$ cat config.mk
export PLATFORM = ihp-sg13g2
export DESIGN_NAME = frame_arbiter_flat
export DESIGN_NICKNAME = d
export VERILOG_FILES = /design/src/rtl/frame_arbiter_if.sv /design/src/rtl/frame_arbiter.sv /design/src/flat_wrapper.sv
export SDC_FILE = /design/constraint.sdc
export NUM_CORES = 1
export LEC_CHECK = 0
export ABC_CLOCK_PERIOD_IN_PS = 1500
export BUFFER_PORTS_ARGS = -buffer_cell sg13g2_buf_2
export CAP_MARGIN = 20
export CORE_MARGIN = 22
export CORE_UTILIZATION = 53
export DETAILED_ROUTE_END_ITERATION = 8
export GPL_TIMING_DRIVEN = 1
export HOLD_SLACK_MARGIN = 0.02
export MAX_ROUTING_LAYER = Metal4
export PLACE_DENSITY = 0.82
export SYNTH_ARGS = -nofsm -noshare
export SYNTH_HDL_FRONTEND = slang
export SYNTH_SLANG_ARGS = --single-unit
$ cat constraint.sdc
create_clock -name clock -period 1.5 [get_ports clock]
set_input_delay 0.225 -clock clock [delete_from_list [all_inputs] [get_ports clock]]
set_output_delay 0.225 -clock clock [all_outputs]
set_load 0.05 [all_outputs]
$ cat src/rtl/frame_arbiter_if.sv
// Source-FIFO, padder and output-monitor signals of the frame arbiter.
// The master modport is the arbiter's view; slave is the surrounding datapath.
interface frame_arbiter_if #(
  parameter int DWIDTH = 8
);
  logic              req0_rd_en;
  logic [DWIDTH-1:0] req0_dout;
  logic              req0_empty;
  logic              req1_rd_en;
  logic [DWIDTH-1:0] req1_dout;
  logic              req1_empty;
  logic              pad_rd_en;
  logic [DWIDTH-1:0] pad_dout;
  logic              pad_empty;
  logic              out_wr_en;
  logic              done_valid;
  logic              done_id;
  logic              busy;
  logic              err_orphan;

  modport master (
    output req0_rd_en, req1_rd_en, pad_dout, pad_empty,
           done_valid, done_id, busy, err_orphan,
    input  req0_dout, req0_empty, req1_dout, req1_empty,
           pad_rd_en, out_wr_en
  );

  modport slave (
    input  req0_rd_en, req1_rd_en, pad_dout, pad_empty,
           done_valid, done_id, busy, err_orphan,
    output req0_dout, req0_empty, req1_dout, req1_empty,
           pad_rd_en, out_wr_en
  );
endinterface

$ cat src/rtl/frame_arbiter.sv
// Frame-granular round-robin arbiter feeding one padder from two pixel FIFOs,
// tagging each completed output frame with the source it was granted from.
module frame_arbiter #(
  parameter int DWIDTH     = 8,
  parameter int IMG_WIDTH  = 720,
  parameter int IMG_HEIGHT = 540,
  parameter int ID_DEPTH   = 4
) (
  input  logic           clock,
  input  logic           reset,
  frame_arbiter_if.master bus
);

  localparam int unsigned FRAME_PX = IMG_WIDTH * IMG_HEIGHT;
  localparam logic [23:0] LAST_PX  = 24'(FRAME_PX - 1);
  localparam int          PTR_W    = $clog2(ID_DEPTH);
  localparam int          CNT_W    = PTR_W + 1;

  typedef enum logic {IDLE, STREAM} state_t;

  state_t            state_q, state_d;
  logic              grant_q, grant_d;
  logic              last_grant_q, last_grant_d;
  logic [23:0]       in_cnt_q, in_cnt_d;
  logic [23:0]       out_cnt_q;
  logic              done_valid_q, done_id_q, err_orphan_q;

  logic [ID_DEPTH-1:0] id_mem;
  logic [PTR_W-1:0]    wr_ptr_q, rd_ptr_q;
  logic [CNT_W-1:0]    id_cnt_q;

  logic              push, pop, q_full, q_empty;
  logic              accept, src_empty, other, other_empty;
  logic [DWIDTH-1:0] src_dout;

  assign q_full  = (id_cnt_q == CNT_W'(ID_DEPTH));
  assign q_empty = (id_cnt_q == '0);

  assign src_empty   = grant_q ? bus.req1_empty : bus.req0_empty;
  assign src_dout    = grant_q ? bus.req1_dout  : bus.req0_dout;
  assign other       = ~last_grant_q;
  assign other_empty = other ? bus.req1_empty : bus.req0_empty;

  // NOTE: every signal driven here gets a default first so no path can infer a latch.
  always_comb begin
    state_d      = state_q;
    grant_d      = grant_q;
    last_grant_d = last_grant_q;
    in_cnt_d     = in_cnt_q;
    push         = 1'b0;
    accept       = 1'b0;
    bus.pad_empty = 1'b1;
    bus.pad_dout  = bus.req0_dout;
    unique case (state_q)
      IDLE: begin
        if (!q_full && (!bus.req0_empty || !bus.req1_empty)) begin
          grant_d  = other_empty ? last_grant_q : other;
          push     = 1'b1;
          in_cnt_d = '0;
          state_d  = STREAM;
        end
      end
      STREAM: begin
        bus.pad_empty = src_empty;
        bus.pad_dout  = src_dout;
        accept        = bus.pad_rd_en & ~src_empty;
        if (accept) begin
          if (in_cnt_q == LAST_PX) begin
            state_d      = IDLE;
            last_grant_d = grant_q;
            in_cnt_d     = '0;
          end else begin
            in_cnt_d = in_cnt_q + 24'd1;
          end
        end
      end
      default: state_d = IDLE;
    endcase
  end

  assign bus.req0_rd_en = accept & ~grant_q;
  assign bus.req1_rd_en = accept &  grant_q;

  // NOTE: sequential state uses non-blocking assignments so every register samples pre-edge values.
  always_ff @(posedge clock or posedge reset) begin
    if (reset) begin
      state_q      <= IDLE;
      grant_q      <= 1'b0;
      last_grant_q <= 1'b1;
      in_cnt_q     <= '0;
    end else begin
      state_q      <= state_d;
      grant_q      <= grant_d;
      last_grant_q <= last_grant_d;
      in_cnt_q     <= in_cnt_d;
    end
  end

  // Output side tracks padder writes independently of the input state.
  assign pop = bus.out_wr_en & ~q_empty & (out_cnt_q == LAST_PX);

  always_ff @(posedge clock or posedge reset) begin
    if (reset) begin
      out_cnt_q    <= '0;
      done_valid_q <= 1'b0;
      done_id_q    <= 1'b0;
      err_orphan_q <= 1'b0;
    end else begin
      done_valid_q <= pop;
      if (pop) done_id_q <= id_mem[rd_ptr_q];
      if (bus.out_wr_en) begin
        if (q_empty)  err_orphan_q <= 1'b1;
        else if (pop) out_cnt_q    <= '0;
        else          out_cnt_q    <= out_cnt_q + 24'd1;
      end
    end
  end

  always_ff @(posedge clock or posedge reset) begin
    if (reset) begin
      wr_ptr_q <= '0;
      rd_ptr_q <= '0;
      id_cnt_q <= '0;
    end else begin
      if (push) wr_ptr_q <= wr_ptr_q + PTR_W'(1);
      if (pop)  rd_ptr_q <= rd_ptr_q + PTR_W'(1);
      unique case ({push, pop})
        2'b10:   id_cnt_q <= id_cnt_q + CNT_W'(1);
        2'b01:   id_cnt_q <= id_cnt_q - CNT_W'(1);
        default: id_cnt_q <= id_cnt_q;
      endcase
    end
  end

  // NOTE: ID storage is not reset; an entry is only read after it has been written.
  always_ff @(posedge clock) begin
    if (push) id_mem[wr_ptr_q] <= grant_d;
  end

  assign bus.done_valid = done_valid_q;
  assign bus.done_id    = done_id_q;
  assign bus.err_orphan = err_orphan_q;
  assign bus.busy       = (state_q == STREAM) || !q_empty;

endmodule

$ cat src/flat_wrapper.sv
// flat-port wrapper written by rule: the top's interface ports become plain ports
module frame_arbiter_flat 
#(
  parameter int DWIDTH     = 8,
  parameter int IMG_WIDTH  = 720,
  parameter int IMG_HEIGHT = 540,
  parameter int ID_DEPTH   = 4
)
  (clock, reset, bus_req0_rd_en, bus_req1_rd_en, bus_pad_dout, bus_pad_empty, bus_done_valid, bus_done_id, bus_busy, bus_err_orphan, bus_req0_dout, bus_req0_empty, bus_req1_dout, bus_req1_empty, bus_pad_rd_en, bus_out_wr_en);
  frame_arbiter_if #(.DWIDTH(DWIDTH)) bus_i ();
  input  logic clock;
  input  logic reset;
  output wire logic [$bits(bus_i.req0_rd_en)-1:0] bus_req0_rd_en;
  output wire logic [$bits(bus_i.req1_rd_en)-1:0] bus_req1_rd_en;
  output wire logic [$bits(bus_i.pad_dout)-1:0] bus_pad_dout;
  output wire logic [$bits(bus_i.pad_empty)-1:0] bus_pad_empty;
  output wire logic [$bits(bus_i.done_valid)-1:0] bus_done_valid;
  output wire logic [$bits(bus_i.done_id)-1:0] bus_done_id;
  output wire logic [$bits(bus_i.busy)-1:0] bus_busy;
  output wire logic [$bits(bus_i.err_orphan)-1:0] bus_err_orphan;
  input wire logic [$bits(bus_i.req0_dout)-1:0] bus_req0_dout;
  input wire logic [$bits(bus_i.req0_empty)-1:0] bus_req0_empty;
  input wire logic [$bits(bus_i.req1_dout)-1:0] bus_req1_dout;
  input wire logic [$bits(bus_i.req1_empty)-1:0] bus_req1_empty;
  input wire logic [$bits(bus_i.pad_rd_en)-1:0] bus_pad_rd_en;
  input wire logic [$bits(bus_i.out_wr_en)-1:0] bus_out_wr_en;
  assign bus_req0_rd_en = bus_i.req0_rd_en;
  assign bus_req1_rd_en = bus_i.req1_rd_en;
  assign bus_pad_dout = bus_i.pad_dout;
  assign bus_pad_empty = bus_i.pad_empty;
  assign bus_done_valid = bus_i.done_valid;
  assign bus_done_id = bus_i.done_id;
  assign bus_busy = bus_i.busy;
  assign bus_err_orphan = bus_i.err_orphan;
  assign bus_i.req0_dout = bus_req0_dout;
  assign bus_i.req0_empty = bus_req0_empty;
  assign bus_i.req1_dout = bus_req1_dout;
  assign bus_i.req1_empty = bus_req1_empty;
  assign bus_i.pad_rd_en = bus_pad_rd_en;
  assign bus_i.out_wr_en = bus_out_wr_en;
  frame_arbiter #(.DWIDTH(DWIDTH), .IMG_WIDTH(IMG_WIDTH), .IMG_HEIGHT(IMG_HEIGHT), .ID_DEPTH(ID_DEPTH)) u_core (.clock(clock), .reset(reset), .bus(bus_i));
endmodule
# After elaboration in Yosys (flattened, before gate mapping)
# Cells that the tools add are included.
# op_classes
add_sub_neg	6
n_lt_le_gt_ge	3
eq_ne	7
n_mux	25
bitwise_logic	10
n_reduce_logical	14
# op_table
operator	count
24-bit 2-to-1 mux	4
24-bit by 1-bit adder with 24-bit output (second input constant)	2
24-bit by 19-bit equality test with 1-bit output (second input constant)	2
24-bit case mux with 2 select lines	1
8-bit 2-to-1 mux	2
1-bit 2-to-1 mux	13
2-bit by 3-bit less-than comparator with 1-bit output (second input constant)	2
3-bit case mux with 2 select lines	1
2-bit AND reduction	3
1-bit AND	5
1-bit NOT	5
2-bit by 1-bit adder with 2-bit output (second input constant)	2
4-bit bitwise mux	1
1-bit zero test	4
3-bit by 1-bit adder with 3-bit output (second input constant)	1
3-bit equality test (second input constant)	1
3-bit zero test	1
3-bit AND reduction	1
3-bit by 1-bit subtractor with 3-bit output (second input constant)	1
1-bit binary-select mux with 2-bit select	1
1-bit demux with 2-bit select	1
2-bit by 1-bit equality test with 1-bit output (second input constant)	1
2-bit equality test (second input constant)	1
2-bit by 1-bit >= comparator with 1-bit output (second input constant)	1
6 further kinds	8
# totals
ff_bits	65
in_bits	22
output_inout_bits	15
word_cells	77

# Logic depth before layout (Yosys ltp)
# Gate-level depths: netlist of run 1.
# logic_depth
depth_word	7
mapped_depth	7
mapped_depth_nobuf	5

# Worst setup path before layout of run 1
# Ideal clock, no wire load.
# synth_path
path_type	reg2reg
from	reg u_core.out_cnt_q[21]
to	reg u_core.id_cnt_q[2]
setup_time_ps	134
arrival_time_ps	1123
t_required_ps	1366
path_slack_ps	242
stages_incl_launch_ff	6
n_path_buf	0
period_less_slack_ps	1258
path_cell_list	dfrbpq_1 -> or4_1 -> nor4_2 -> nand4_1 -> mux2_1 -> nor4_2
# synth_via
elab_chain_len	4
elab_cells_between_ends	6
cone_classes	3 x eq/ne; 1 x mux; 1 x bitwise; 1 x reduce/logical
# synth_lines
item	line_no	rtl
from (decl)	frame_arbiter.sv:25	logic [23:0] out_cnt_q;
from (signal assigned)	frame_arbiter.sv:114	else out_cnt_q <= out_cnt_q + 24'd1;
24-bit by 19-bit equality test with 1-bit output (*)	frame_arbiter.sv:100	assign pop = bus.out_wr_en & ~q_empty & (out_cnt_q == LAST_PX);
1-bit AND (*)	frame_arbiter.sv:100	
2-bit by 1-bit equality test with 1-bit output / 2-bit equality test (equally long branches)	frame_arbiter.sv:127	unique case ({push, pop})
3-bit case mux with 2 select lines / 2-bit nonzero test (equally long branches)	n/a	
to (signal assigned)	frame_arbiter.sv:128	2'b10: id_cnt_q <= id_cnt_q + CNT_W'(1);
to (signal assigned)	frame_arbiter.sv:129	2'b01: id_cnt_q <= id_cnt_q - CNT_W'(1);
to (signal assigned)	frame_arbiter.sv:130	default: id_cnt_q <= id_cnt_q;
to (decl)	frame_arbiter.sv:30	logic [CNT_W-1:0] id_cnt_q;
# Mark *: on every way between the ends. The rest lies on a longest branch, timed or not.
# A chain may end at the register's enable or synchronous reset.

# Worst setup path after layout of run 1
# layout_path
from	reg u_core.state_q
to	out bus_pad_dout[1]
# layout_via
elab_chain_len	1
# layout_lines
item	line_no	rtl
from (decl)	frame_arbiter.sv:21	state_t state_q, state_d;
from (signal assigned)	frame_arbiter.sv:92	state_q <= state_d;
8-bit 2-to-1 mux	frame_arbiter.sv:54	unique case (state_q)
to (decl)	flat_wrapper.sv:15	output wire logic [$bits(bus_i.pad_dout)-1:0] bus_pad_dout;
# No other way between the ends.

==> results.json, run 1 <==
{
  "required_ns": 1.27,
  "drt_iter0_markers": 134,
  "synth_top_area_share_pct": 50.0,
  "netlist_instances": 365,
  "antenna_found_initial": 0,
  "drtAntennaViolNets": 0,
  "critical_path_class": "reg2out",
  "cts_buffers": 17,
  "drv_fanout": 1,
  "syn_area_mm2": 0.00637,
  "violations": "fanout limit",
  "post-route-util_pct": 64.1,
  "hp-start": "bus_out_wr_en",
  "nets": 470,
  "start_util_pct": 55.0,
  "cts_tree": "done",
  "gp_congestion": 0.603,
  "finalCritPeriodShare_pct": 95.4,
  "period_minus_slack_ns": 1.43,
  "placementRows": 28,
  "synth.yosys.seq_area_share_pct": 50.0,
  "taps": 0,
  "io_pins": 37,
  "cts-root-buf": "buf_4",
  "layout-drive-gt1-share_pct": 14.8,
  "grt_pass1_vias": 2791,
  "tns_ns": 0,
  "die_y_um": 154,
  "fin_ws_ns": 0.0693,
  "h-tree-depth": 4,
  "clock_latency_ns": 0.33,
  "finalClockSkew_ns": 0.00592,
  "crit_fanout": 8,
  "status": "finished with violations",
  "p_total_mw": 4.84,
  "io_buffers": 36,
  "avgSynthCellArea_um2": 17.5,
  "r2r_start": "u_core.out_cnt_q[2]",
  "netlist.top_cell.by_area": "dfrbpq_1",
  "grt_start_max_net_pins": 17,
  "synth_area_leaders": "dfrbpq_1 (50%), mux2_1 (6.8%), xnor2_1 (5.0%)",
  "stdcell_area_mm2": 0.00742,
  "clockBufferDepth": 2,
  "cellPowerDensity_mw_per_mm2": 653,
  "relSlewSlack_pct": 86.6,
  "setup_viol": 0,
  "grt_pass1_wl_mm": 17.5,
  "antenna-diode-count": 0,
  "grtUsageTotal_pct": 8.97,
  "hp-class": "in2reg",
  "drt_pass1_iterations": 4,
  "cts_hold_buf": 0,
  "place_hpwl_mm": 8.43,
  "ir_worst_vdd_v": 0.00503,
  "path_clk_slew_ns": 0.03,
  "drcViolationCount": 0,
  "routedWlPerCell_um": 23.7,
  "fmax_ghz": 0.699,
  "cp-start-kind": "flop",
  "fp.coreArea_mm2": 0.0116,
  "place_ws_ns": 0.0954,
  "slew_viol_final": 0,
  "die-area_mm2": 0.0236,
  "placed_area_mm2": 0.00690,
  "hold_viol": 0,
  "arrival_ns": 1.21,
  "drt-total-wl_mm": 10.9,
  "synth.yosys.warnings": 1,
  "ys_types": 31,
  "maxCapViolations": 0,
  "via_per_inst": 6.30,
  "cp-end-kind": "primary output",
  "grt_remaining_overflow": 0,
  "cts.sinks": 65,
  "tightest_slew_ns": 0.335,
  "die_x_um": 154,
  "vias": 2902,
  "cp-startpoint": "u_core.state_q",
  "ys_ff_latch": 65,
  "area_growth_pct": 16.5,
  "p_leak_nw": 309
}
## cells in the mapped netlist
cell type  number
dfrbpq_1       65
nor2_1         32
nand2_1        31
o21ai_1        25
mux2_1         24
xnor2_1        22
nand3_1        17
inv_1          16
nand4_1        15
a21oi_1        13
nor3_1         13
and3_1         10
or3_1          10
buf_1           9
and2_1          8
and4_1          8
nand2b_1        7
xor2_1          7
a21o_1          6
nor4_1          6
nor2b_1         4
or2_1           4
nor4_2          3
or4_1           3
a221oi_1        1
a22oi_1         1
buf_2           1
mux2_2          1
mux4_1          1
nand3b_1        1
tiehi           1
## registers in the layout (all words and copies together), names as in the netlist
register	cells
u_core.state_q	1
u_core.out_cnt_q	24
u_core.in_cnt_q	24
u_core.wr_ptr_q	2
u_core.bus.err_orphan	1
u_core.id_mem	4
u_core.rd_ptr_q	2
u_core.id_cnt_q	3
u_core.last_grant_q	1
u_core.bus.done_id	1
u_core.bus.done_valid	1
u_core.grant_q	1
## layout by cell type (no fill, tap or decap), types with 6 or more instances in the layout
master | netlist | final
nand2_1 | 31 | 30
nand3_1 | 17 | 17
or3_1 | 10 | 10
inv_1 | 16 | 30
dfrbpq_1 | 65 | 64
nor4_1 | 6 | 6
nand2b_1 | 7 | 7
xnor2_1 | 22 | 22
o21ai_1 | 25 | 25
buf_1 | 9 | 28
xor2_1 | 7 | 7
nor2_1 | 32 | 32
and2_1 | 8 | 8
mux2_1 | 24 | 24
and3_1 | 10 | 10
buf_8 | 0 | 17
buf_2 | 1 | 41
a21oi_1 | 13 | 13
nor3_1 | 13 | 12
and4_1 | 8 | 8
nand4_1 | 15 | 15
a21o_1 | 6 | 6
## worst paths after layout
path / slack (ns) / to / cells after the start
worst max register to register: 0.10 / u_core.id_cnt_q[1] / 5
worst min register to register: 0.29 / u_core.bus.err_orphan / 1
max in group asynchronous: 0.85 / u_core.rd_ptr_q[0] / 4
worst max-delay path: 0.07 / bus_pad_dout[1] / 5
min in group asynchronous: 0.16 / u_core.in_cnt_q[9] / 2
worst min-delay path: 0.10 / u_core.bus.err_orphan / 2
## per-layer routing
layer	up-vias	GRT usage (%)	wire length [µm]
Metal5	-	-	0
Metal4	0	0.0780	348
Metal1	1524	-	-
Metal3	74	8.91	4140
Metal2	1304	17.9	6450
## power by group
group / switching (mW) / internal [mW]
clock: 0.510 / 0.833
combinational: 0.404 / 0.310
sequential: 0.163 / 2.62
## area by class of cell
class | count | area, µm²
clock buffers | 17 | 392
repair buffers | 71 | 613
fillers | 544 | 4160
flip-flops and latches | 65 | 3190
multi-input cells | 273 | 3030
inverters | 16 | 88.9
clock inverters | 15 | 81.6
tie cells | 4 | 29.0
## cells by family after synthesis
kind of cell / after synthesis / share of synthesized area (%)
xor gates and xnor gates: 29 / 6.61
buffers and inverters: 26 / 2.53
and+or+nand+nor: 172 / 26.0
other: 1 / 0.114
muxes: 26 / 7.74
AOI/OAI and AO/OA: 46 / 7.00
DFF: 65 / 50.0
## critical path: stages, from the launching register on
cell	delay, ns
dfrbpq_1	0.22
buf_1	0.18
nand2_2	0.09
buf_8	0.10
mux2_1	0.14
buf_2	0.15
## metrics by stage
step,cells,hold slack (ns)
detailed placement,427,0.280
CTS,459,0.0858
global route,461,0.0640
global placement,427,0.276
finish,461,0.101
floorplan,368,0.259
## timing repair
item	CTS	global route
pin swaps	0	2
setup buffers	0	2
endpoints found under the hold margin	0	0
gates resized for setup	1	3
endpoints found under the setup margin	8	14
No activity file was read; power rests on OpenSTA's default activity.
==> inputs of run 2 (changes only) <==
--- a/config.mk
+++ b/config.mk
@@ -5,16 +5,17 @@
 export SDC_FILE = /design/constraint.sdc
 export NUM_CORES = 1
 export LEC_CHECK = 0
-export ABC_CLOCK_PERIOD_IN_PS = 1500
+export ABC_CLOCK_PERIOD_IN_PS = 1610
 export BUFFER_PORTS_ARGS = -buffer_cell sg13g2_buf_2
 export CAP_MARGIN = 20
 export CORE_MARGIN = 22
-export CORE_UTILIZATION = 53
+export CORE_UTILIZATION = 55
 export DETAILED_ROUTE_END_ITERATION = 8
+export GPL_ROUTABILITY_DRIVEN = 0
 export GPL_TIMING_DRIVEN = 1
 export HOLD_SLACK_MARGIN = 0.02
 export MAX_ROUTING_LAYER = Metal4
-export PLACE_DENSITY = 0.82
+export PLACE_DENSITY = 0.81
 export SYNTH_ARGS = -nofsm -noshare
 export SYNTH_HDL_FRONTEND = slang
 export SYNTH_SLANG_ARGS = --single-unit
==> constraint.sdc (replaced) <==
create_clock -name clock -period 1.61 [get_ports clock]
set_input_delay 0.2415 -clock clock [delete_from_list [all_inputs] [get_ports clock]]
set_output_delay 0.2415 -clock clock [all_outputs]
set_load 0.05 [all_outputs]
==> results.json, run 2 (synthesis results as in run 1) <==
{
  "seqCellArea_mm2": 0.00318,
  "reg2reg_slack_ns": 0.14,
  "relSlewSlack_pct": 85.0,
  "hold_viol": 0,
  "grtUsageTotal_pct": 9.00,
  "top_regs": "u_core.in_cnt_q x24, u_core.out_cnt_q x24, u_core.id_mem x4",
  "nets": 461,
  "required_ns": 1.37,
  "tightest_slew_ns": 0.376,
  "grt_pass1_vias": 2817,
  "rsz0062_at_grt": "true",
  "hold_ws_ns": 0.109,
  "io_pins": 37,
  "die-area_mm2": 0.0230,
  "drt_iter0_markers": 160,
  "layout-drive-gt1-share_pct": 13.7,
  "via_per_inst": 6.35,
  "crit_path_cell_trace": "buf_1 -> nand2_2 -> mux2_1 -> buf_2",
  "grt_start_max_net_pins": 17,
  "cellPowerDensity_mw_per_mm2": 610,
  "place_hpwl_mm": 8.16,
  "drcViolationCount": 0,
  "maxCapViolations": 0,
  "hp-class": "in2reg",
  "cp-end-kind": "primary output",
  "critical_path_class": "reg2out",
  "finalCritPeriodShare_pct": 93.5,
  "die_y_um": 152,
  "drtAntennaViolNets": 0,
  "fp.coreArea_mm2": 0.0114,
  "final_common_cell": "dfrbpq_1",
  "placementRows": 28,
  "cp.depth": 4,
  "r2r_start": "u_core.out_cnt_q[2]",
  "period_minus_slack_ns": 1.50,
  "violations": "fanout limit",
  "clock_latency_ns": 0.34,
  "cts_buffers": 17,
  "status": "finished with violations",
  "start_util_pct": 56.0,
  "path_clk_slew_ns": 0.03,
  "antenna_found_initial": 0,
  "grt_remaining_overflow": 0,
  "cpPeakStageDelay_ns": 0.24,
  "arrival_ns": 1.26,
  "cp.buffers_inverters": 2,
  "multi_input_area_mm2": 0.00304,
  "cts.sinks": 65,
  "fillers": 559,
  "taps": 0,
  "grt_pass1_wl_mm": 17.3,
  "critPathCapture": "bus_pad_dout[0]",
  "routedWlPerCell_um": 23.7,
  "place_ws_ns": 0.130,
  "fmax_ghz": 0.665,
  "clockBufferDepth": 2,
  "io_buffers": 36,
  "ff2ff_path_depth": 5,
  "r2r_end": "u_core.id_cnt_q[2]",
  "vias": 2868,
  "layout_common_cells": "dfrbpq_1 (65), buf_2 (38), nor2_1 (32)",
  "finalClockSkew_ns": 0.00840,
  "cp-start-kind": "flop",
  "h-tree-depth": 4,
  "crit_fanout": 8,
  "p_total_mw": 4.47,
  "cts-root-buf": "buf_4",
  "stdcell_area_mm2": 0.00733,
  "p_leak_nw": 294,
  "slowest_stage": "dfrbpq_1",
  "fin_ws_ns": 0.105,
  "die_x_um": 152,
  "drv_fanout": 1,
  "cts_setup_buffers": 0,
  "antenna-diode-count": 0,
  "drt_pass1_iterations": 4,
  "placed_area_mm2": 0.00684,
  "slew_viol_final": 0,
  "drt-total-wl_mm": 10.7,
  "cp-startpoint": "u_core.state_q",
  "setup_viol": 0,
  "critical_path.top_delay_family": "buffers and inverters",
  "area_growth_pct": 15.0,
  "cts_tree": "done",
  "ir_worst_vdd_v": 0.00593
}
[run 2: worst min-delay path by stage]
stage / endpoint / from / cells after the start
after floorplan: u_core.out_cnt_q[23] / u_core.out_cnt_q[23] / 1
after global placement: u_core.out_cnt_q[23] / u_core.out_cnt_q[23] / 1
after detailed placement: u_core.out_cnt_q[23] / u_core.out_cnt_q[23] / 1
after CTS: u_core.bus.err_orphan / bus_out_wr_en / 2
after global routing: u_core.bus.err_orphan / bus_out_wr_en / 2
final: u_core.bus.err_orphan / bus_out_wr_en / 2
[run 2: timing repair]
| item | CTS | global route |
|---|---|---|
| hold buffers | 0 | 0 |
| endpoints found under the setup margin | 0 | 15 |
| resized for setup | 0 | 3 |
[run 2: area by class of cell]
class / count / area share, %
flip-flops and latches: 65 / 43.5
multi-input cells: 273 / 41.4
repair buffers: 62 / 7.08
clock buffers: 17 / 5.35
inverters: 16 / 1.19
clock inverters: 15 / 1.11
tie cells: 4 / 0.396
[run 2: per-stage QoR]
stage / std cells / setup TNS, ns / utilization, %
after detailed placement: 420 / 0 / 60.1
after floorplan: 368 / 0 / -
after global routing: 452 / -0.00548 / 64.4
final: 452 / 0 / 64.4
after global placement: 420 / 0 / 60.1
after CTS: 452 / 0 / 64.3
[run 2: where the power goes]
part	internal [mW]	switching, mW
registers	2.44	0.157
clock network	0.776	0.480
logic	0.259	0.355
[run 2: worst register-to-register path, stage delays in order (launching register included)]
cell and delay (ns):
dfrbpq_1 0.23, nand4_1 0.23, nor4_2 0.25, nand4_1 0.29
mux2_1 0.20, nor4_2 0.13
[run 2: routing by layer]
layer | wire [µm] | GRT usage (%) | part of all wire [%]
Metal2 | 6370 | 18.1 | 60
Metal3 | 4100 | 8.95 | 38
Metal4 | 225 | 0 | 2.1
Metal5 | 0 | - | 0
==> inputs of run 3 (changes only) <==
--- a/config.mk
+++ b/config.mk
@@ -6,16 +6,16 @@
 export NUM_CORES = 1
 export LEC_CHECK = 0
 export ABC_CLOCK_PERIOD_IN_PS = 1610
-export BUFFER_PORTS_ARGS = -buffer_cell sg13g2_buf_2
 export CAP_MARGIN = 20
 export CORE_MARGIN = 22
 export CORE_UTILIZATION = 55
 export DETAILED_ROUTE_END_ITERATION = 8
+export DONT_BUFFER_PORTS = 1
 export GPL_ROUTABILITY_DRIVEN = 0
 export GPL_TIMING_DRIVEN = 1
 export HOLD_SLACK_MARGIN = 0.02
 export MAX_ROUTING_LAYER = Metal4
-export PLACE_DENSITY = 0.81
+export PLACE_DENSITY = 0.77
 export SYNTH_ARGS = -nofsm -noshare
 export SYNTH_HDL_FRONTEND = slang
 export SYNTH_SLANG_ARGS = --single-unit
==> results.json, run 3 (synthesis results as in run 1) <==
{
  "grt_pass1_vias": 2757,
  "period_minus_slack_ns": 1.50,
  "status": "finished with violations",
  "crit_fanout": 6,
  "cp-start-kind": "flop",
  "h-tree-depth": 4,
  "cts-root-buf": "buf_4",
  "finalClockSkew_ns": 0.00751,
  "top_regs": "u_core.in_cnt_q x24, u_core.out_cnt_q x24, u_core.id_mem x4",
  "layout-drive-gt1-share_pct": 6.90,
  "drtAntennaViolNets": 0,
  "layout_common_cells": "dfrbpq_1 (65), nor2_1 (32), inv_1 (31)",
  "setup_viol": 0,
  "io_pins": 37,
  "wl_metal2_mm": 6.24,
  "nets": 429,
  "final_common_cell": "dfrbpq_1",
  "maxCapViolations": 0,
  "drt_iter0_markers": 141,
  "path_clk_slew_ns": 0.03,
  "die_y_um": 152,
  "required_ns": 1.37,
  "area_growth_pct": 10.3,
  "start_util_pct": 56.0,
  "vias": 2739,
  "fillers": 579,
  "via_per_inst": 6.52,
  "hold_viol": 0,
  "cts.sinks": 65,
  "grt_start_max_net_pins": 17,
  "p_total_mw": 4.40,
  "cts_tree": "done",
  "die_x_um": 152,
  "fp.coreArea_mm2": 0.0114,
  "tightest_slew_ns": 0.344,
  "antenna_found_initial": 0,
  "arrival_ns": 1.26,
  "violations": "fanout limit",
  "ir_worst_vdd_v": 0.00533,
  "ctsResizeCount": 0,
  "clock_latency_ns": 0.33,
  "dr_wl_metal3_mm": 3.95,
  "die-area_mm2": 0.0230,
  "fmax_ghz": 0.666,
  "grt_pass1_wl_mm": 17.2,
  "relSlewSlack_pct": 86.3,
  "cts_hold_buf": 0,
  "drcViolationCount": 0,
  "cts_setup_buffers": 0,
  "clockBufferDepth": 2,
  "top_layer": "Metal4",
  "cts_buffers": 17,
  "io_buffers": 0,
  "tns_ns": 0,
  "place_hpwl_mm": 8.11,
  "rsz0062_at_grt": "false",
  "drt-total-wl_mm": 10.6,
  "hp-class": "in2reg",
  "slew_viol_final": 0,
  "drv_fanout": 1,
  "p_leak_nw": 309,
  "critical_path_class": "reg2out",
  "taps": 0,
  "routedWlPerCell_um": 25.3,
  "placementRows": 28,
  "antenna-diode-count": 0,
  "finalCritPeriodShare_pct": 93.2,
  "drt_pass1_iterations": 4,
  "cellPowerDensity_mw_per_mm2": 626,
  "cp-end-kind": "primary output",
  "grtUsageTotal_pct": 9.04,
  "wl_metal4_um": 425,
  "grt_remaining_overflow": 0
}
==> run 3: stage by stage <==
step	util [%]	area [µm²]	setup WS [ns]	instances	hold WS, ns
after floorplan	-	6390	0.0902	368	0.259
after global placement	57.5	6550	0.231	388	0.276
after detailed placement	57.5	6550	0.106	388	0.277
after CTS	61.7	7020	0.0251	420	0.0334
after global routing	61.8	7030	0.00146	420	0.0237
final	61.8	7030	0.109	420	0.0421
==> run 3: path summary, 6_finish.rpt <==
| kind | depth (start not counted) | slack, ns | end | start |
|---|---|---|---|---|
| worst min-delay path | 1 | 0.04 | u_core.bus.err_orphan | bus_out_wr_en |
| worst max-delay path | 4 | 0.11 | bus_req0_rd_en | u_core.grant_q |
| worst min register to register | 1 | 0.28 | u_core.out_cnt_q[23] | u_core.out_cnt_q[23] |
| worst max register to register | 7 | 0.11 | u_core.id_mem[1] | u_core.id_cnt_q[0] |
| max in group asynchronous | 3 | 1.02 | u_core.in_cnt_q[4] | reset |
| min in group asynchronous | 1 | 0.18 | u_core.out_cnt_q[11] | reset |
==> run 3: report_power, final <==
part           internal (mW)  switching, mW  total (mW)
Sequential              2.44          0.159        2.60
Clock                  0.776          0.465        1.24
Combinational          0.219          0.338       0.557
Total                   3.44          0.963        4.40
==> run 3: final cells by class <==
| type | count | area, µm² | share of cell area [%] |
|---|---|---|---|
| clock inverter | 15 | 81.6 | 1.16 |
| inverter | 16 | 87.1 | 1.24 |
| tie | 4 | 29.0 | 0.413 |
| clock buffer | 17 | 392 | 5.58 |
| multi-input combinational | 273 | 3030 | 43.1 |
| timing repair buffer | 30 | 227 | 3.23 |
| sequential | 65 | 3180 | 45.3 |
==> run 3: critical path, cell delays in order (launching register included) <==
cell	delay [ns]
dfrbpq_1	0.25
mux2_1	0.20
or2_1	0.16
nor2_1	0.09
buf_1	0.23
==> run 3: routing by layer <==
layer	up-vias	GRT usage [%]
Metal1	1438	-
Metal2	1228	18.1
Metal3	73	8.94
Metal4	0	0.0792
Metal5	-	-
